This run uses the ASAP7 PDK with modified .lib files. The gates' delay, capacitance and power values were changed, so the results differ from those of the original ASAP7. The other PDK files (.lef, .gds, wire RC) are unchanged.

--- src/rtl/pkt_egress_tx_if.sv ---
// Scheduler, descriptor/payload read and egress stream signals of the packet egress transmitter.
// Handshake: a tx word transfers on a rising clk edge where tx_valid && tx_ready; once raised, tx_valid and tx_data/tx_last/tx_prior hold until that edge.
interface pkt_egress_tx_if #(
  parameter int DWIDTH      = 32,
  parameter int LEN_WIDTH   = 8,
  parameter int PRIOR_WIDTH = 6
);
  logic                   sche_valid;
  logic [DWIDTH-1:0]      sche_data;
  logic [PRIOR_WIDTH-1:0] sche_prior;
  logic                   sche_deque_en;

  logic                   desc_rd_en;
  logic [DWIDTH-1:0]      desc_rd_addr;
  logic [LEN_WIDTH-1:0]   desc_rd_data;

  logic                   mem_rd_en;
  logic [DWIDTH-1:0]      mem_rd_addr;
  logic [DWIDTH-1:0]      mem_rd_data;

  logic                   tx_valid;
  logic                   tx_ready;
  logic [DWIDTH-1:0]      tx_data;
  logic                   tx_last;
  logic [PRIOR_WIDTH-1:0] tx_prior;

  modport master (
    input  sche_valid, sche_data, sche_prior,
    output sche_deque_en,
    output desc_rd_en, desc_rd_addr,
    input  desc_rd_data,
    output mem_rd_en, mem_rd_addr,
    input  mem_rd_data,
    output tx_valid, tx_data, tx_last, tx_prior,
    input  tx_ready
  );

  modport slave (
    output sche_valid, sche_data, sche_prior,
    input  sche_deque_en,
    input  desc_rd_en, desc_rd_addr,
    output desc_rd_data,
    input  mem_rd_en, mem_rd_addr,
    output mem_rd_data,
    input  tx_valid, tx_data, tx_last, tx_prior,
    output tx_ready
  );
endinterface

--- src/rtl/pkt_egress_tx.sv ---
// Packet egress transmitter: pops a scheduler entry, reads its length descriptor, then
// streams the payload one word per FETCH/LOAD/SEND round on a valid/ready port.
module pkt_egress_tx #(
  parameter int DWIDTH      = 32,
  parameter int LEN_WIDTH   = 8,
  parameter int PRIOR_WIDTH = 6
) (
  input  logic                clk,
  input  logic                rst,
  pkt_egress_tx_if.master     bus,
  output logic [15:0]         pkt_count,
  output logic [15:0]         drop_count,
  output logic [2:0]          state_dbg
);

  typedef enum logic [2:0] {
    IDLE  = 3'd0,
    DESC  = 3'd1,
    DLEN  = 3'd2,
    FETCH = 3'd3,
    LOAD  = 3'd4,
    SEND  = 3'd5
  } state_t;

  state_t                 state;
  logic [DWIDTH-1:0]      base;
  logic [PRIOR_WIDTH-1:0] prio;
  logic [LEN_WIDTH-1:0]   len;
  logic [LEN_WIDTH-1:0]   idx;
  logic [DWIDTH-1:0]      tx_data_q;
  logic                   tx_last_q;
  logic [PRIOR_WIDTH-1:0] tx_prior_q;
  logic [15:0]            pkt_count_q;
  logic [15:0]            drop_count_q;

  always_ff @(posedge clk) begin
    if (!rst) begin
      state        <= IDLE;
      base         <= '0;
      prio         <= '0;
      len          <= '0;
      idx          <= '0;
      tx_data_q    <= '0;
      tx_last_q    <= 1'b0;
      tx_prior_q   <= '0;
      pkt_count_q  <= '0;
      drop_count_q <= '0;
    end else begin
      case (state)
        IDLE: begin
          if (bus.sche_valid) begin
            base  <= bus.sche_data;
            prio  <= bus.sche_prior;
            state <= DESC;
          end
        end
        DESC: state <= DLEN;
        DLEN: begin
          len <= bus.desc_rd_data;
          idx <= '0;
          // Zero-length packets are counted and discarded without touching the stream.
          if (bus.desc_rd_data == '0) begin
            drop_count_q <= drop_count_q + 16'd1;
            state        <= IDLE;
          end else begin
            state <= FETCH;
          end
        end
        FETCH: state <= LOAD;
        LOAD: begin
          tx_data_q  <= bus.mem_rd_data;
          tx_last_q  <= (idx == len - LEN_WIDTH'(1));
          tx_prior_q <= prio;
          state      <= SEND;
        end
        SEND: begin
          if (bus.tx_ready) begin
            if (tx_last_q) begin
              pkt_count_q <= pkt_count_q + 16'd1;
              state       <= IDLE;
            end else begin
              idx   <= idx + LEN_WIDTH'(1);
              state <= FETCH;
            end
          end
        end
        default: state <= IDLE;
      endcase
    end
  end

  // Every output is forced low while reset is held, including the cycle reset first asserts.
  assign bus.sche_deque_en = rst && (state == IDLE) && bus.sche_valid;
  assign bus.desc_rd_en    = rst && (state == DESC);
  assign bus.desc_rd_addr  = bus.desc_rd_en ? base : '0;
  assign bus.mem_rd_en     = rst && (state == FETCH);
  assign bus.mem_rd_addr   = bus.mem_rd_en ? (base + DWIDTH'(idx)) : '0;
  assign bus.tx_valid      = rst && (state == SEND);
  assign bus.tx_data       = rst ? tx_data_q : '0;
  assign bus.tx_last       = rst && tx_last_q;
  assign bus.tx_prior      = rst ? tx_prior_q : '0;
  assign pkt_count         = rst ? pkt_count_q : '0;
  assign drop_count        = rst ? drop_count_q : '0;
  assign state_dbg         = rst ? state : IDLE;

endmodule

--- src/flat_wrapper.sv ---
// flat-port wrapper written by rule: the top's interface ports become plain ports
module pkt_egress_tx_flat 
#(
  parameter int DWIDTH      = 32,
  parameter int LEN_WIDTH   = 8,
  parameter int PRIOR_WIDTH = 6
)
  (clk, rst, pkt_count, drop_count, state_dbg, bus_sche_valid, bus_sche_data, bus_sche_prior, bus_sche_deque_en, bus_desc_rd_en, bus_desc_rd_addr, bus_desc_rd_data, bus_mem_rd_en, bus_mem_rd_addr, bus_mem_rd_data, bus_tx_valid, bus_tx_data, bus_tx_last, bus_tx_prior, bus_tx_ready);
  pkt_egress_tx_if #(.DWIDTH(DWIDTH), .LEN_WIDTH(LEN_WIDTH), .PRIOR_WIDTH(PRIOR_WIDTH)) bus_i ();
  input  logic clk;
  input  logic rst;
  output logic [15:0] pkt_count;
  output logic [15:0] drop_count;
  output logic [2:0] state_dbg;
  input wire logic [$bits(bus_i.sche_valid)-1:0] bus_sche_valid;
  input wire logic [$bits(bus_i.sche_data)-1:0] bus_sche_data;
  input wire logic [$bits(bus_i.sche_prior)-1:0] bus_sche_prior;
  output wire logic [$bits(bus_i.sche_deque_en)-1:0] bus_sche_deque_en;
  output wire logic [$bits(bus_i.desc_rd_en)-1:0] bus_desc_rd_en;
  output wire logic [$bits(bus_i.desc_rd_addr)-1:0] bus_desc_rd_addr;
  input wire logic [$bits(bus_i.desc_rd_data)-1:0] bus_desc_rd_data;
  output wire logic [$bits(bus_i.mem_rd_en)-1:0] bus_mem_rd_en;
  output wire logic [$bits(bus_i.mem_rd_addr)-1:0] bus_mem_rd_addr;
  input wire logic [$bits(bus_i.mem_rd_data)-1:0] bus_mem_rd_data;
  output wire logic [$bits(bus_i.tx_valid)-1:0] bus_tx_valid;
  output wire logic [$bits(bus_i.tx_data)-1:0] bus_tx_data;
  output wire logic [$bits(bus_i.tx_last)-1:0] bus_tx_last;
  output wire logic [$bits(bus_i.tx_prior)-1:0] bus_tx_prior;
  input wire logic [$bits(bus_i.tx_ready)-1:0] bus_tx_ready;
  assign bus_i.sche_valid = bus_sche_valid;
  assign bus_i.sche_data = bus_sche_data;
  assign bus_i.sche_prior = bus_sche_prior;
  assign bus_sche_deque_en = bus_i.sche_deque_en;
  assign bus_desc_rd_en = bus_i.desc_rd_en;
  assign bus_desc_rd_addr = bus_i.desc_rd_addr;
  assign bus_i.desc_rd_data = bus_desc_rd_data;
  assign bus_mem_rd_en = bus_i.mem_rd_en;
  assign bus_mem_rd_addr = bus_i.mem_rd_addr;
  assign bus_i.mem_rd_data = bus_mem_rd_data;
  assign bus_tx_valid = bus_i.tx_valid;
  assign bus_tx_data = bus_i.tx_data;
  assign bus_tx_last = bus_i.tx_last;
  assign bus_tx_prior = bus_i.tx_prior;
  assign bus_i.tx_ready = bus_tx_ready;
  pkt_egress_tx #(.DWIDTH(DWIDTH), .LEN_WIDTH(LEN_WIDTH), .PRIOR_WIDTH(PRIOR_WIDTH)) u_core (.clk(clk), .rst(rst), .bus(bus_i), .pkt_count(pkt_count), .drop_count(drop_count), .state_dbg(state_dbg));
endmodule
--- config.mk ---
export PLATFORM = asap7
export DESIGN_NAME = pkt_egress_tx_flat
export DESIGN_NICKNAME = d
export VERILOG_FILES = /design/src/rtl/pkt_egress_tx_if.sv /design/src/rtl/pkt_egress_tx.sv /design/src/flat_wrapper.sv
export SDC_FILE = /design/constraint.sdc
export NUM_CORES = 1
export LEC_CHECK = 0
export BC_NLDM_LIB_FILES = /design/modified/asap7sc7p5t_AO_RVT_FF_nldm_211120.lib /design/modified/asap7sc7p5t_INVBUF_RVT_FF_nldm_220122.lib /design/modified/asap7sc7p5t_OA_RVT_FF_nldm_211120.lib /design/modified/asap7sc7p5t_SIMPLE_RVT_FF_nldm_211120.lib /design/modified/asap7sc7p5t_SEQ_RVT_FF_nldm_220123.lib
export BUFFER_PORTS_ARGS = -buffer_cell BUFx2_ASAP7_75t_R
export CAP_MARGIN = 20
export CORE_ASPECT_RATIO = 0.8
export CORE_UTILIZATION = 58
export CORNER = BC
export DETAILED_ROUTE_END_ITERATION = 6
export PLACE_DENSITY = 0.92
export SYNTH_ARGS = -nofsm -noshare
export SYNTH_HDL_FRONTEND = slang
export SYNTH_SLANG_ARGS = --single-unit
export TNS_END_PERCENT = 100
--- constraint.sdc ---
# times in ps, capacitances in fF
create_clock -name clk -period 860 [get_ports clk]
set_input_delay 86 -clock clk [delete_from_list [all_inputs] [get_ports clk]]
set_output_delay 86 -clock clk [all_outputs]
set_load 1 [all_outputs]
--- asap7_excerpts/config.mk ---
# Some lines of asap7/config.mk
# The design's config.mk overrides what is set with ?=.
export DONT_USE_CELLS          = *x1p*_ASAP7* *xp*_ASAP7*
export DONT_USE_CELLS          += SDF* ICG*
export IO_PLACER_H             ?= M4
export IO_PLACER_V             ?= M5
export PLACE_DENSITY ?= 0.60
export MIN_ROUTING_LAYER       ?= M2
export MIN_CLK_ROUTING_LAYER   ?= M4
export MAX_ROUTING_LAYER       ?= M7
--- asap7_excerpts/tech.lef ---
# Some lines of asap7/lef/asap7_tech_1x_201209.lef
LAYER M2
  TYPE ROUTING ;
  DIRECTION HORIZONTAL ;
  WIDTH 0.018 ;
  PITCH 0.045 0.036 ;
END M2
LAYER M3
  TYPE ROUTING ;
  DIRECTION VERTICAL ;
  PITCH 0.036 ;
  WIDTH 0.018 ;
END M3
LAYER M4
  TYPE ROUTING ;
  DIRECTION HORIZONTAL ;
  PITCH 0.048 ;
  WIDTH 0.024 ;
END M4
LAYER M5
  TYPE ROUTING ;
  DIRECTION VERTICAL ;
  PITCH 0.048 ;
  WIDTH 0.024 ;
END M5
LAYER M6
  TYPE ROUTING ;
  DIRECTION HORIZONTAL ;
  PITCH 0.064 ;
  WIDTH 0.032 ;
END M6
LAYER M7
  TYPE ROUTING ;
  DIRECTION VERTICAL ;
  PITCH 0.064 ;
  WIDTH 0.032 ;
  TYPE ROUTING ;
  DIRECTION VERTICAL ;
END M7
# Some lines of asap7/lef/asap7sc7p5t_28_R_1x_220121a.lef
SITE asap7sc7p5t
  CLASS CORE ;
  SIZE 0.054 BY 0.270 ;
END asap7sc7p5t
--- asap7_excerpts/setRC.tcl ---
# Some lines of asap7/setRC.tcl
# Resistance in kohm and capacitance in fF, per um of wire. Final timing uses extracted values instead.
set_layer_rc -layer M2 -resistance 4.62311E-02 -capacitance 1.84542E-01
set_layer_rc -layer M3 -resistance 3.63251E-02 -capacitance 1.53955E-01
set_layer_rc -layer M4 -resistance 2.03083E-02 -capacitance 1.89434E-01
set_layer_rc -layer M5 -resistance 1.93005E-02 -capacitance 1.71593E-01
set_layer_rc -layer M6 -resistance 1.18619E-02 -capacitance 1.76146E-01
set_layer_rc -layer M7 -resistance 1.25311E-02 -capacitance 1.47030E-01
set_wire_rc -signal -resistance 3.23151E-02 -capacitance 1.73323E-01
set_wire_rc -clock -resistance 5.13971E-02 -capacitance 1.44549E-01
--- asap7_excerpts/modified/cells.lib ---
/* Modified .lib (not the original ASAP7 values) */
/* Excerpt of the modified library that the flow read. Cells: for some kinds of gate, the type with
   the most total area after synthesis of run 1. It also covers part of the worst setup path after
   layout of run 1. Delay tables are given for some arcs of that path, cut to the rows and columns
   near its slews and loads. The other tables are samples, cut to their first index points. All
   files have the units and conditions of the first. Everything else is left out. */
/* /design/modified/asap7sc7p5t_AO_RVT_FF_nldm_211120.lib (modified) */
library (asap7sc7p5t_AO_RVT_FF_nldm_211120) {
  delay_model : table_lookup;
  capacitive_load_unit (1,ff);
  leakage_power_unit : "1pW";
  time_unit : "1ps";
  voltage_unit : "1V";
  nom_voltage : 0.77;
  lu_table_template (delay_template_7x7_x1) {
    variable_1 : input_net_transition;
    variable_2 : total_output_net_capacitance;
  }
  cell (AO21x1_ASAP7_75t_R) {
    area : 0.08748;
    leakage_power () {
      value : 103.339;
    }
    pin (Y) {
      direction : output;
      function : "(A1 * A2) + (B)";
      timing () {
        related_pin : "A1";
        timing_sense : positive_unate;
        timing_type : combinational;
        cell_rise (delay_template_7x7_x1) {
          index_1 ("5, 10");
          index_2 ("0.72, 1.44");
          values ( \
            "15.1358, 17.928", \
            "16.2135, 19.0103" \
          );
        }
      }
    }
    pin (A1) {
      direction : input;
      capacitance : 0.78121;
    }
    pin (A2) {
      direction : input;
      capacitance : 0.799058;
    }
    pin (B) {
      direction : input;
      capacitance : 0.799423;
    }
  }
}
/* /design/modified/asap7sc7p5t_INVBUF_RVT_FF_nldm_220122.lib (modified) */
library (asap7sc7p5t_INVBUF_RVT_FF_nldm_211120) {
  lu_table_template (delay_template_7x7_x1) {
    variable_1 : input_net_transition;
    variable_2 : total_output_net_capacitance;
  }
  cell (BUFx2_ASAP7_75t_R) {
    area : 0.0729;
    leakage_power () {
      value : 213.098;
    }
    pin (Y) {
      direction : output;
      function : "A";
      timing () {
        related_pin : "A";
        timing_sense : positive_unate;
        timing_type : combinational;
        cell_rise (delay_template_7x7_x1) {
          index_1 ("5, 10, 20, 40");
          index_2 ("1.44, 2.88, 5.76, 11.52, 23.04");
          values ( \
            "16.9396, 19.9925, 25.4059, 35.6491, 55.7856", \
            "18.975, 22.0201, 27.4369, 37.6782, 57.8091", \
            "22.5822, 25.6083, 31.0113, 41.2512, 61.3964", \
            "27.4794, 30.6029, 36.0237, 46.3613, 66.5153" \
          );
        }
      }
    }
    pin (A) {
      direction : input;
      capacitance : 0.611665;
    }
  }
  cell (INVx1_ASAP7_75t_R) {
    area : 0.04374;
    leakage_power () {
      value : 76.3219;
    }
    pin (Y) {
      direction : output;
      function : "!A";
      timing () {
        related_pin : "A";
        timing_sense : negative_unate;
        timing_type : combinational;
        cell_rise (delay_template_7x7_x1) {
          index_1 ("80, 160");
          index_2 ("5.76, 11.52, 23.04");
          values ( \
            "42.0274, 60.8874, 91.7607", \
            "57.0176, 82.2087, 119.968" \
          );
        }
      }
    }
    pin (A) {
      direction : input;
      capacitance : 0.663205;
    }
  }
  cell (INVx3_ASAP7_75t_R) {
    area : 0.0729;
    pin (Y) {
      direction : output;
      function : "!A";
      timing () {
        related_pin : "A";
        timing_sense : negative_unate;
        timing_type : combinational;
        cell_fall (delay_template_7x7_x1) {
          index_1 ("80, 160, 320");
          index_2 ("23.04, 46.08, 92.16");
          values ( \
            "42.757, 64.0824, 100.49", \
            "55.8235, 83.9197, 126.878", \
            "71.9653, 109.815, 165.927" \
          );
        }
      }
    }
    pin (A) {
      direction : input;
      capacitance : 1.90067;
    }
  }
}
/* /design/modified/asap7sc7p5t_OA_RVT_FF_nldm_211120.lib (modified) */
library (asap7sc7p5t_OA_RVT_FF_nldm_211120) {
  lu_table_template (delay_template_7x7_x1) {
    variable_1 : input_net_transition;
    variable_2 : total_output_net_capacitance;
  }
  power_lut_template (power_template_7x7_x1) {
    variable_1 : input_transition_time;
    variable_2 : total_output_net_capacitance;
  }
  cell (OA211x2_ASAP7_75t_R) {
    area : 0.11664;
    leakage_power () {
      value : 262.589;
    }
    pin (Y) {
      direction : output;
      function : "(A1 * B * C) + (A2 * B * C)";
      timing () {
        related_pin : "A1";
        timing_sense : positive_unate;
        timing_type : combinational;
        cell_rise (delay_template_7x7_x1) {
          index_1 ("5, 10, 20");
          index_2 ("1.44, 2.88");
          values ( \
            "13.7449, 15.7929", \
            "14.7529, 16.7329", \
            "16.6936, 18.7217" \
          );
        }
      }
      internal_power () {
        related_pin : "C";
        when : "(!A1 * A2 * B)";
        rise_power (power_template_7x7_x1) {
          index_1 ("5, 10, 20");
          index_2 ("1.44, 2.88, 5.76");
          values ( \
            "0.249127, 0.25564, 0.265664", \
            "0.246817, 0.253109, 0.26322", \
            "0.243949, 0.249265, 0.252365" \
          );
        }
      }
    }
    pin (A1) {
      direction : input;
      capacitance : 0.579048;
    }
    pin (A2) {
      direction : input;
      capacitance : 0.610348;
    }
    pin (B) {
      direction : input;
      capacitance : 0.467608;
    }
    pin (C) {
      direction : input;
      capacitance : 0.478569;
    }
  }
}
/* /design/modified/asap7sc7p5t_SIMPLE_RVT_FF_nldm_211120.lib (modified) */
library (asap7sc7p5t_SIMPLE_RVT_FF_nldm_250407) {
  lu_table_template (delay_template_7x7) {
    variable_1 : input_net_transition;
    variable_2 : total_output_net_capacitance;
  }
  power_lut_template (power_template_7x7) {
    variable_1 : input_transition_time;
    variable_2 : total_output_net_capacitance;
  }
  cell (AND3x1_ASAP7_75t_R) {
    area : 0.08748;
    cell_leakage_power : 130.899;
    leakage_power () {
      value : 130.899;
    }
    pin (Y) {
      direction : output;
      function : "(A * B * C)";
      timing () {
        related_pin : "A";
        timing_sense : positive_unate;
        timing_type : combinational;
        cell_rise (delay_template_7x7) {
          index_1 ("40, 80, 160");
          index_2 ("0.72, 1.44, 2.88");
          values ( \
            "30.0051, 33.3994, 39.2971", \
            "36.2416, 39.6709, 45.5064", \
            "44.9731, 48.6142, 54.566" \
          );
        }
      }
    }
    pin (A) {
      direction : input;
      capacitance : 0.627189;
    }
    pin (B) {
      direction : input;
      capacitance : 0.587949;
    }
    pin (C) {
      direction : input;
      capacitance : 0.6196;
    }
  }
  cell (MAJx2_ASAP7_75t_R) {
    area : 0.13122;
    cell_leakage_power : 285.947;
    leakage_power () {
      value : 285.947;
    }
    pin (Y) {
      direction : output;
      function : "(A * B) + (A * C) + (B * C)";
      timing () {
        related_pin : "A";
        timing_sense : positive_unate;
        timing_type : combinational;
        cell_rise (delay_template_7x7) {
          index_1 ("5, 10");
          index_2 ("1.44, 2.88, 5.76");
          values ( \
            "16.076, 18.5631, 22.818", \
            "17.4732, 19.9565, 24.2009" \
          );
        }
      }
    }
    pin (A) {
      direction : input;
      capacitance : 0.699694;
    }
    pin (B) {
      direction : input;
      capacitance : 1.32574;
    }
    pin (C) {
      direction : input;
      capacitance : 1.14168;
    }
  }
  cell (NAND2x1_ASAP7_75t_R) {
    area : 0.08748;
    cell_leakage_power : 119.027;
    leakage_power () {
      value : 119.027;
    }
    pin (Y) {
      direction : output;
      function : "(!A) + (!B)";
      timing () {
        related_pin : "A";
        timing_sense : negative_unate;
        timing_type : combinational;
        cell_rise (delay_template_7x7) {
          index_1 ("5, 10, 20");
          index_2 ("0.72, 1.44");
          values ( \
            "10.6243, 13.3674", \
            "12.8698, 15.6292", \
            "16.8432, 20.1265" \
          );
        }
      }
    }
    pin (A) {
      direction : input;
      capacitance : 1.10056;
    }
    pin (B) {
      direction : input;
      capacitance : 1.10216;
    }
  }
  cell (NOR2x1_ASAP7_75t_R) {
    area : 0.08748;
    cell_leakage_power : 104.131;
    leakage_power () {
      value : 104.131;
    }
    pin (Y) {
      direction : output;
      function : "(!A * !B)";
      timing () {
        related_pin : "A";
        timing_sense : negative_unate;
        timing_type : combinational;
        cell_rise (delay_template_7x7) {
          index_1 ("5, 10, 20");
          index_2 ("0.72, 1.44, 2.88");
          values ( \
            "6.79579, 8.68784, 12.3885", \
            "8.01646, 9.9689, 13.688", \
            "9.58907, 11.9169, 16.0495" \
          );
        }
      }
      internal_power () {
        related_pin : "B";
        rise_power (power_template_7x7) {
          index_1 ("5, 10, 20");
          index_2 ("0.72, 1.44, 2.88");
          values ( \
            "0.606088, 0.620095, 0.63136", \
            "0.590515, 0.602131, 0.617439", \
            "0.587763, 0.593657, 0.603419" \
          );
        }
      }
    }
    pin (A) {
      direction : input;
      capacitance : 1.42717;
    }
    pin (B) {
      direction : input;
      capacitance : 1.44649;
    }
  }
  cell (OR3x1_ASAP7_75t_R) {
    area : 0.08748;
    cell_leakage_power : 182.017;
    leakage_power () {
      value : 182.017;
    }
    pin (Y) {
      direction : output;
      function : "(A) + (B) + (C)";
    }
    pin (A) {
      direction : input;
      capacitance : 0.607936;
    }
    pin (B) {
      direction : input;
      capacitance : 0.570264;
    }
    pin (C) {
      direction : input;
      capacitance : 0.601029;
    }
  }
  cell (OR4x1_ASAP7_75t_R) {
    area : 0.10206;
    pin (Y) {
      direction : output;
      function : "(A) + (B) + (C) + (D)";
      timing () {
        related_pin : "D";
        timing_sense : positive_unate;
        timing_type : combinational;
        cell_fall (delay_template_7x7) {
          index_1 ("40, 80, 160, 320");
          index_2 ("11.52, 23.04, 46.08");
          values ( \
            "70.1939, 101.705, 164.068", \
            "74.8785, 106.514, 168.909", \
            "82.6431, 114.451, 177.029", \
            "97.4822, 129.611, 192.26" \
          );
        }
      }
    }
    pin (A) {
      direction : input;
      capacitance : 0.610945;
    }
    pin (B) {
      direction : input;
      capacitance : 0.57069;
    }
    pin (C) {
      direction : input;
      capacitance : 0.569471;
    }
    pin (D) {
      direction : input;
      capacitance : 0.586312;
    }
  }
  cell (XNOR2x2_ASAP7_75t_R) {
    area : 0.16038;
    cell_leakage_power : 211.48;
    leakage_power () {
      value : 211.48;
    }
    pin (Y) {
      direction : output;
      function : "(A * B) + (!A * !B)";
      timing () {
        related_pin : "A";
        timing_sense : non_unate;
        timing_type : combinational;
        cell_rise (delay_template_7x7) {
          index_1 ("5, 10");
          index_2 ("1.44, 2.88, 5.76");
          values ( \
            "17.2103, 19.0922, 22.471", \
            "18.1693, 20.0557, 23.4311" \
          );
        }
      }
    }
    pin (A) {
      direction : input;
      capacitance : 1.30951;
    }
    pin (B) {
      direction : input;
      capacitance : 1.22735;
    }
  }
}
/* /design/modified/asap7sc7p5t_SEQ_RVT_FF_nldm_220123.lib (modified) */
library (asap7sc7p5t_SEQ_RVT_FF_nldm_220123) {
  lu_table_template (delay_template_7x7) {
    variable_1 : input_net_transition;
    variable_2 : total_output_net_capacitance;
  }
  power_lut_template (passive_power_template_7x1) {
    variable_1 : input_transition_time;
  }
  cell (DFFHQNx1_ASAP7_75t_R) {
    area : 0.2916;
    leakage_power () {
      value : 357.154;
    }
    pin (QN) {
      direction : output;
      function : "IQN";
      timing () {
        related_pin : "CLK";
        timing_sense : non_unate;
        timing_type : rising_edge;
        cell_rise (delay_template_7x7) {
          index_1 ("5, 10");
          index_2 ("0.72, 1.44");
          values ( \
            "31.0545, 34.1193", \
            "32.5016, 35.5298" \
          );
        }
      }
    }
    pin (CLK) {
      direction : input;
      capacitance : 0.568991;
      internal_power () {
        when : "(!D * !QN)";
        fall_power (passive_power_template_7x1) {
          index_1 ("5, 10");
          values ( \
            "1.02191, 1.01366" \
          );
        }
      }
    }
    pin (D) {
      direction : input;
      capacitance : 0.677272;
    }
    ff (IQN,IQNN) {
      clocked_on : "CLK";
      next_state : "!D";
    }
  }
}
Results with the modified .lib:
# == Word-level counts from Yosys, hierarchy flattened ==
# Cells that the tools add are included.
# word_totals
memories,0
mem_bits_ro,0
regBits,128
inputBits,82
latchBits,0
wordCells,53
output_inout_bits,142
ram_bits,0
# classes
div_mod_pow,0
n_shift,0
n_mux,15
n_bitwise,0
reduce_logical,14
addsub,5
n_lt_le_gt_ge,0
multipliers,0
eq_ne,9
# ops
operator,n
two-way mux 32 bit,3
adder 16 x 1 -> 16 bit (second input constant),2
adder 32 x 8 -> 32 bit,1
two-way mux 16 bit,2
case mux 3 bit (6 select lines),1
two-way mux 8 bit,2
case mux 8 bit (2 select lines),1
two-way mux 3 bit,3
adder 8 x 1 -> 8 bit (second input constant),1
equality test 8 bit,1
logical NOT 8 bit,1
subtractor 8 x 1 -> 8 bit (second input constant),1
equality test 3 x 2 -> 1 bit (second input constant),2
equality test 3 bit (second input constant),2
logical AND 1 bit,6
two-way mux 6 bit,1
!= test 2 bit (second input constant),3
AND reduction 2 bit,3
AND reduction 3 bit,2
two-way mux 2 bit,2
equality test 3 x 1 -> 1 bit (second input constant),1
logical NOT 3 bit,1
nonzero test 2 bit,1

# == Depth between registers and ports, before layout ==
# Gate-level depths: netlist of run 1.
# logic_depth
depth_word,4
mapped_depth,10

# == Least setup slack after synthesis of run 1 ==
# No wires, ideal clock.
# synth_timing
kind,reg-to-output
start,register u_core.idx[0]
end,output port bus_mem_rd_addr[22]
path_stages_with_launch,11
t_arrival_ps,275.3
n_path_buf,2
setup_slack_ps,498.7
required_ps,774.0
path_cell_list,DFFHQNx1 -> BUFx2 -> NOR2x1 -> FAx1 -> MAJx2 -> MAJx2 -> OR3x1 -> AO21x1 -> BUFx2 -> OR3x1 -> AND3x1
# synth_between
elab_chain_len,2
# synth_lines
element,line_no,source
from (decl),pkt_egress_tx.sv:29,logic [LEN_WIDTH-1:0] idx;
from (signal assigned),pkt_egress_tx.sv:82,idx <= idx + LEN_WIDTH'(1);
adder 32 x 8 -> 32 bit,pkt_egress_tx.sv:97,assign bus.mem_rd_addr = bus.mem_rd_en ? (base + DWIDTH'(idx)) : '0;
two-way mux 32 bit,pkt_egress_tx.sv:97,
to (decl),flat_wrapper.sv:23,output wire logic [$bits(bus_i.mem_rd_addr)-1:0] bus_mem_rd_addr;
# No other way between the ends.

# == Worst setup path in the final report of run 1 ==
# layout_timing
start,input port rst
end,output port bus_mem_rd_addr[27]
# layout_between
elab_chain_len,2
# layout_lines
element,line_no,source
from (decl),flat_wrapper.sv:11,input logic rst;
logical AND 1 bit,pkt_egress_tx.sv:96,assign bus.mem_rd_en = rst && (state == FETCH);
two-way mux 32 bit,pkt_egress_tx.sv:97,
# No other way between the ends.

# == The excerpt's cells in the synthesized netlist of run 1 ==
# synth_cell_usage
cell_type,n,total_area_um2
DFFHQNx1,128,37.325
NOR2x1,100,8.748
OA211x2,55,6.415
NAND2x1,71,6.211
BUFx2,71,5.176
OR3x1,48,4.199
XNOR2x2,26,4.170
AND3x1,47,4.112
OR4x1,16,1.633
INVx1,37,1.618
AO21x1,15,1.312
MAJx2,4,0.525
types not in the excerpt (27),198,23.255
total,816,104.699

# == Cell delays on the worst setup path of the routed design of run 1 ==
# Loads are pin plus wire capacitance. Wire resistance can move a delay away from a plain table lookup.
# layout_path_start
kind,input-to-output
input_arrival_ps,86.0
# layout_path_arcs
cell_type,arc,edges,wire_delay_in_ps,input_transition_ps,output_load_fF,arc_delay_ps,t_out_ps
BUFx2,A to Y,rise to rise,0.1,0.3,18.19,40.8,126.9
INVx3,A to Y,rise to fall,4.9,83.3,57.93,61.2,193.0
OR4x1,D to Y,fall to fall,3.3,127.1,14.25,85.7,282.0
INVx1,A to Y,fall to rise,0.6,94.8,20.38,83.9,366.6
AND3x1,A to Y,rise to rise,13.1,152.1,0.78,44.4,424.0
BUFx2,A to Y,rise to rise,0.1,15.3,1.19,20.3,444.4
# layout_path_end
t_arrival_ps,444.5
required_ps,774.0
setup_slack_ps,329.5

Results with the modified .lib:
==> metrics.md, run 1 <==
| Metric | Value |
|---|---|
| Status | `complete, no violations` |
| I/O Pins | `224` |
| Setup bufs post-CTS | `0` |
| P_int | `approximately 670 uW` |
| PwrDens | `7662 nW/um^2` |
| Largest net degree at the start of global routing | `83` |
| Worst hold slack | `roughly 12 ps` |
| P_leak | `roughly 0.18 uW` |
| Dpl cell area | `118.0 um^2` |
| Slew @ Worst Pin | `around 270 ps` |
| Slew headroom | `roughly 14%` |
| RSZ-0062 raised after global routing | `no` |
| Clk sink count | `128` |
| Post-layout util | `70.18%` |
| Count leader, synth | `DFFHQNx1` |
| Worst path max stage delay | `86 ps` |
| Slowest cell on crit path | `OR4x1` |
| Cell mode on critical path | `BUFx2` |
| # rows | `44` |
| Reg-to-reg startpoint | `u_core.state[0]$_SDFFE_PN0P_` |
| Max Buffers Root-to-Sink | `2` |
| Die H | `around 14 um` |
| Layout Skew | `4.857 ps` |
| Port Buffers | `between 200 and 250` |
| FF+latch count, synth | `128` |
| All-Layer GR Usage | `12.09%` |
| Core ar. | `177.7 um^2` |
| CP Class | `in2out` |
| Most area-consuming cells after synthesis | `DFFHQNx1, NOR2x1, OA211x2, NAND2x1, OA22x2` |
| Final Hold Fails | `0` |
| Switch share | `29.81%` |
| CP cell instances | `BUFx2, INVx3, OR4x1, INVx1, AND3x1, BUFx2` |
| Post-cts resize count | `0` |
| Post-route total power | `roughly 960 uW` |
| Main synth FF type | `DFFHQNx1` |
| Diodes inserted | `0` |
| Critical path origin | `rst` |
| Antenna Violating Nets Remaining | `0` |
| Final nets | `1066` |
| Vias/cell | `approximately 7.6` |
| GR Layer Usage M3 | `21.89%` |
| Crit path arrival time | `445 ps` |
| Hold path depth | `2` |
| Worst r2r path cells | `6` |
| Clk Tree Root Cell | `BUFx4` |
| FMAX | `1885 MHz` |
| Register clock-pin slew on the reported worst setup and hold paths | `18 ps` |
| Routed len/inst | `~2.2 um` |
| Flop pwr share | `47.4%` |
| Synth Warn # | `1` |
| Average size of a mapped cell | `0.1283 um^2` |
| Skew-Pair Late Insertion Delay | `87 ps` |
| Number of DRC markers in iteration 0 | `280` |
| Top post-synthesis cells by count | `DFFHQNx1, NOR2x1, BUFx2, NAND2x1, OA211x2` |
| First-pass GRT wire length | `approximately 3.7 mm` |
| Hold Buf Count CTS | `0` |
| Synthesized area | `104.7 um^2` |
| Hold Startpoint | `bus_mem_rd_data[27]` |
| Busiest grt layer | `M2` |
| Post-synth top area cell | `DFFHQNx1` |
| CTS tree | `built` |
| Die W | `17.02 um` |
| WP data required | `between 700 and 800 ps` |
| Synthesis-to-finish area growth | `19.12%` |
| CP Max Fanout | `37` |
| Logic pwr share | `25.3%` |
| Detailed Route WL | `2.395 mm` |
| Routability cong. | `0.5995` |
| Peak supply drop | `0.002463 V` |
| Worst Hold Class | `in2reg` |
| H-tree depth | `4` |
| Num CTS Buffers | `17` |
| Register area | `37.32 um^2` |
| M4 track demand over resource | `7.455%` |
| Vias in the first global route | `between 7k and 8k` |
| Drt pass-1 iters | `4` |
| Detailed Place HPWL | `about 1.7 mm` |
| Multi-input gate area | `59.87 um^2` |
| Clock power share | `27.4%` |
| Final Cycle Share | `61.69%` |
| Top cell type's share of synthesized area | `35.65%` |
| Grt M2 use | `26.57%` |
| Max-cap violations | `0` |
| Slew Limit Fails | `0` |
| Yosys cell types | `39` |
| Switching power | `284.8 uW` |
| Fin area | `124.7 um^2` |
| Seq/Total Area, Yosys | `35.65%` |
| Via count | `just over 8k` |
| Final setup viols | `0` |
| Syn Nets | `899` |
| Async set or reset register ratio after synthesis | `0%` |
| Die Area | `238.6 um^2` |
| Share of layout cells above drive strength 1 | `46.89%` |
| Residual DRC | `0` |
| Fin crit period | `530.5 ps` |
| Cells after synthesis | `816` |
| CP endpoint kind | `primary output` |
| Startpoint types | `primary input` |
| Layout filler cell count | `around 860` |
| Gr ovfl total | `0` |
| Initial Util | `around three fifths` |
| TNS Setup | `0 ps` |
==> registers in the layout (all words and copies together) (netlist names) <==
register / flops
u_core.base: 32
u_core.tx_data_q: 32
u_core.tx_last_q: 1
u_core.idx: 8
u_core.prio: 6
u_core.len: 8
u_core.pkt_count_q: 16
u_core.drop_count_q: 16
u_core.tx_prior_q: 6
u_core.state: 3
==> through the flow <==
step / std cells / setup WS (ps)
floorplan: 816 / 498.7
global placement: 1052 / 337.7
detailed placement: 1052 / 333.4
CTS: 1084 / 333.4
global route: 1084 / 314.3
finish: 1084 / 329.5
==> worst paths after layout <==
check | to | slack, ps
max | bus_mem_rd_addr[27] | 329
min | u_core.tx_data_q[27]$_SDFFE_PN0P_ | 12
max reg2reg | u_core.tx_last_q$_SDFFE_PN0P_ | 408
min reg2reg | u_core.tx_prior_q[1]$_SDFFE_PN0P_ | 42
==> per-layer routing <==
metal / part of all wire (%) / routed length (um) / vias up
M7: 0 / 0 / -
M4: 16 / 390 / 141
M2: 35 / 828 / 4313
M5: 4.2 / 100 / 2
M6: 0 / 0 / 0
M3: 45 / 1074 / 673
M1: - / - / 3152
==> cells by family (layout without fill, tap and decap cells) <==
kind of cell,Yosys count,count (layout),share of synthesized area [%]
compound gates,166,166,19.44
xor+xnor,36,36,5.515
fa+ha+maj,5,5,0.6963
buf+inv,116,296,7.186
flops,128,128,35.65
simple gates,365,365,31.51
==> final cells by class <==
type,instances,area share [%]
Clock buffer,20,3.203
Inverter,38,1.368
Timing Repair Buffer,226,13.25
Tap cell,88,2.058
Sequential cell,128,29.93
Multi-Input combinational cell,572,48.00
Clock inverter,12,2.198
==> power groups by stage <==
stage          sequential (uW)  combinational, uW  clock, uW
3_3_place_gp               463                235          0
3_5_place_dp               464                238          0
6_report                   453                241        262
5_1_grt                    454                251        271
2_1_floorplan              436                237          0
4_1_cts                    452                240        263
==> placed cells by master, fill, tap and decap left out, types with 16 or more instances in the layout <==
master | netlist | routed
OR5x1 | 17 | 17
OAI21x1 | 30 | 30
XNOR2x2 | 26 | 26
BUFx2 | 71 | 224
AND2x2 | 39 | 39
OR4x1 | 16 | 16
OR3x1 | 48 | 47
NOR2x1 | 100 | 100
NAND2x1 | 71 | 71
DFFHQNx1 | 128 | 128
OA211x2 | 55 | 55
OA22x2 | 38 | 38
BUFx10 | 0 | 16
AND3x1 | 47 | 47
INVx1 | 37 | 36
==> critical path, delay by kind of cell <==
| family | cells | cell delay (ps) |
|---|---|---|
| buffers and inverters | 4 | 206 |
| and+or+nand+nor | 2 | 130 |
Power figures use the tool's default switching activity.
==> inputs of run 2 (changes only) <==
--- a/config.mk
+++ b/config.mk
@@ -9,10 +9,10 @@
 export BUFFER_PORTS_ARGS = -buffer_cell BUFx2_ASAP7_75t_R
 export CAP_MARGIN = 20
 export CORE_ASPECT_RATIO = 0.8
-export CORE_UTILIZATION = 58
+export CORE_UTILIZATION = 54
 export CORNER = BC
 export DETAILED_ROUTE_END_ITERATION = 6
-export PLACE_DENSITY = 0.92
+export PLACE_DENSITY = 0.87
 export SYNTH_ARGS = -nofsm -noshare
 export SYNTH_HDL_FRONTEND = slang
 export SYNTH_SLANG_ARGS = --single-unit
==> constraint.sdc (replaced) <==
# times in ps, capacitances in fF
create_clock -name clk -period 490 [get_ports clk]
set_input_delay 49 -clock clk [delete_from_list [all_inputs] [get_ports clk]]
set_output_delay 49 -clock clk [all_outputs]
set_load 1 [all_outputs]
Results with the modified .lib:
==> metrics.md, run 2 (same netlist as run 1, synthesis figures left out) <==
| Metric | Value |
|---|---|
| Initial Util | `55.60% (-3.3 points)` |
| FMAX | `2196 MHz` |
| Detailed Route WL | `2.608 mm (+8.9%)` |
| Crit path arrival time | `406 ps (-38 ps)` |
| Final Cycle Share | `92.94%` |
| Critical Path End | `bus_mem_rd_addr[26]` |
| Multi-input gate area | `59.87 um^2 (unchanged)` |
| Slew @ Worst Pin | `213.9 ps (-60.72 ps)` |
| Share of layout cells above drive strength 1 | `54.28% (+7.4 points)` |
| Die Area | `253.9 um^2 (+6.4%)` |
| Reg-to-reg startpoint | `u_core.state[1]$_SDFFE_PN0P_` |
| CP Class | `reg2out` |
| Vias in the first global route | `8315 (+11%)` |
| Setup bufs post-CTS | `0 (unchanged)` |
| Layout filler cell count | `859 (+0.47%)` |
| CP Max Fanout | `25 (-32%)` |
| Startpoint types | `register` |
| Num CTS Buffers | `17 (unchanged)` |
| Commonest non-fill, non-tap cell in the layout | `BUFx2` |
| Die H | `14.45 um (+3.1%)` |
| All-Layer GR Usage | `12.24% (+0.15 points)` |
| Diodes inserted | `0 (unchanged)` |
| P_leak | `0.1963 uW (+10%)` |
| Peak supply drop | `0.005165 V (+110%)` |
| Final Hold Fails | `0 (unchanged)` |
| Routed len/inst | `2.091 um (-5.3%)` |
| Register area | `37.32 um^2 (unchanged)` |
| Gr ovfl total | `0 (unchanged)` |
| Max Buffers Root-to-Sink | `2 (unchanged)` |
| Clk sink count | `128 (unchanged)` |
| I/O Pins | `224 (unchanged)` |
| Layout Skew | `4.783 ps (-0.07410 ps)` |
| Number of DRC markers in iteration 0 | `226 (-19%)` |
| PwrDens | `12480 nW/um^2 (+63%)` |
| Final nets | `1227 (+15%)` |
| Placed insts | `1058 (+0.57%)` |
| Status | `complete, no violations` |
| Via count | `9006 (+8.8%)` |
| Port Buffers | `223 (unchanged)` |
| Fin crit period | `455.4 ps` |
| Slew headroom | `33.15% (+19 points)` |
| Worst r2r path cells | `6 (unchanged)` |
| Register clock-pin slew on the reported worst setup and hold paths | `16 ps (-2 ps)` |
| Setup WS pre-CTS | `126.4 ps (-206.9 ps)` |
| Routability cong. | `0.5940 (-0.92%)` |
| Final Non-Filler Cells | `1247 (+15%)` |
| Residual DRC | `0 (unchanged)` |
| Regs by FF count | `u_core.base (32), u_core.tx_data_q (32)` |
| Drt pass-1 iters | `4 (unchanged)` |
| Worst Hold Class | `in2reg` |
| Antenna Violating Nets Remaining | `0 (unchanged)` |
| Commonest non-fill, non-tap cells in the layout | `BUFx2, DFFHQNx1, NOR2x1, NAND2x1, OA211x2` |
| RR Endpoint | `u_core.pkt_count_q[10]$_SDFFE_PN0P_` |
| Final setup viols | `0 (unchanged)` |
| # rows | `45 (+2.3%)` |
| Clk Tree Root Cell | `BUFx4` |
| CP endpoint kind | `primary output` |
| Die W | `17.57 um (+3.2%)` |
| CTS tree | `built` |
| Detailed Place HPWL | `1.739 mm (-0.26%)` |
| H-tree depth | `4 (unchanged)` |
| TNS Setup | `0 ps (unchanged)` |
| Largest net degree at the start of global routing | `70 (-16%)` |
| R2r setup slk | `198 ps (-210 ps)` |
| Core ar. | `188.3 um^2 (+6.0%)` |
| Synthesis-to-finish area growth | `29.41%` |
| Final worst setup slack | `34.58 ps (-294.9 ps)` |
| Critical path origin | `u_core.state[2]$_SDFFE_PN0P_` |
| First-pass GRT wire length | `4.052 mm (+8.7%)` |
| RSZ-0062 raised after global routing | `no` |
| Post-layout util | `71.96% (+1.8 points)` |
| Slew Limit Fails | `0 (unchanged)` |
| Skew-Pair Late Insertion Delay | `85 ps (about the same)` |
| Vias/cell | `7.222 (-5.5%)` |
| WP data required | `441 ps (-333 ps)` |
| Max-cap violations | `0 (unchanged)` |
[run 2: how the worst min path moves through the flow]
stage / slack (ps) / from / to / depth (start not counted)
after floorplan: 41 / u_core.prio[0]$_SDFFE_PN0P_ / u_core.tx_prior_q[0]$_SDFFE_PN0P_ / 2
after global placement: 42 / u_core.prio[2]$_SDFFE_PN0P_ / u_core.tx_prior_q[2]$_SDFFE_PN0P_ / 2
after detailed placement: 42 / u_core.prio[4]$_SDFFE_PN0P_ / u_core.tx_prior_q[4]$_SDFFE_PN0P_ / 2
after CTS: 2 / bus_tx_ready / u_core.state[2]$_SDFFE_PN0P_ / 4
after global routing: 1 / bus_tx_ready / u_core.state[2]$_SDFFE_PN0P_ / 4
final: 4 / bus_tx_ready / u_core.state[2]$_SDFFE_PN0P_ / 4
[run 2: timing repair]
| action | CTS | global route |
|---|---|---|
| setup endpoints to repair | 0 | 0 |
| resized for setup | 0 | 0 |
| hold buffers | 156 | 1 |
| hold endpoints to repair | 78 | 1 |
[run 2: area by class of cell]
cell class	count	share of cell area [%]
Clock buffer	21	3.002
Clock inverter	11	1.087
Inverter	38	1.259
Multi-Input combinational cell	572	44.18
Sequential cell	128	27.55
Tap cell	90	1.937
Timing Repair Buffer	387	20.98
[run 2: routing by layer]
layer	track usage, %	up-vias	share of wire, %	wire length (um)
M7	0	-	0	0
M3	23.91	640	48	1243
M4	6.613	128	13	344
M6	0	0	0	0
M5	3.284	0	3.9	102
M1	-	3474	-	-
M2	26.06	4764	35	918
[run 2: power by group]
group | switching [uW] | internal [uW] | leakage, uW
Combinational | 207 | 243 | 0.135
Clock | 193 | 252 | 0.0113
Sequential | 99.2 | 696 | 0.0497
Total | 500 | 1190 | 0.196
[run 2: through the flow]
step                cell area, um^2  power, uW  hold WS (ps)
global route                  135.5       1727         1.196
CTS                           135.4       1686         1.936
global placement              118.5       1228         42.06
detailed placement            118.5       1233         42.07
finish                        135.5       1691         4.049
floorplan                     104.7       1181         41.41
[run 2: critical path, cell delays in order (launching register included)]
cell and delay [ps]:
DFFHQNx1 56, INVx1 25, OR4x1 75, INVx1 86, AND3x1 44, BUFx2 21
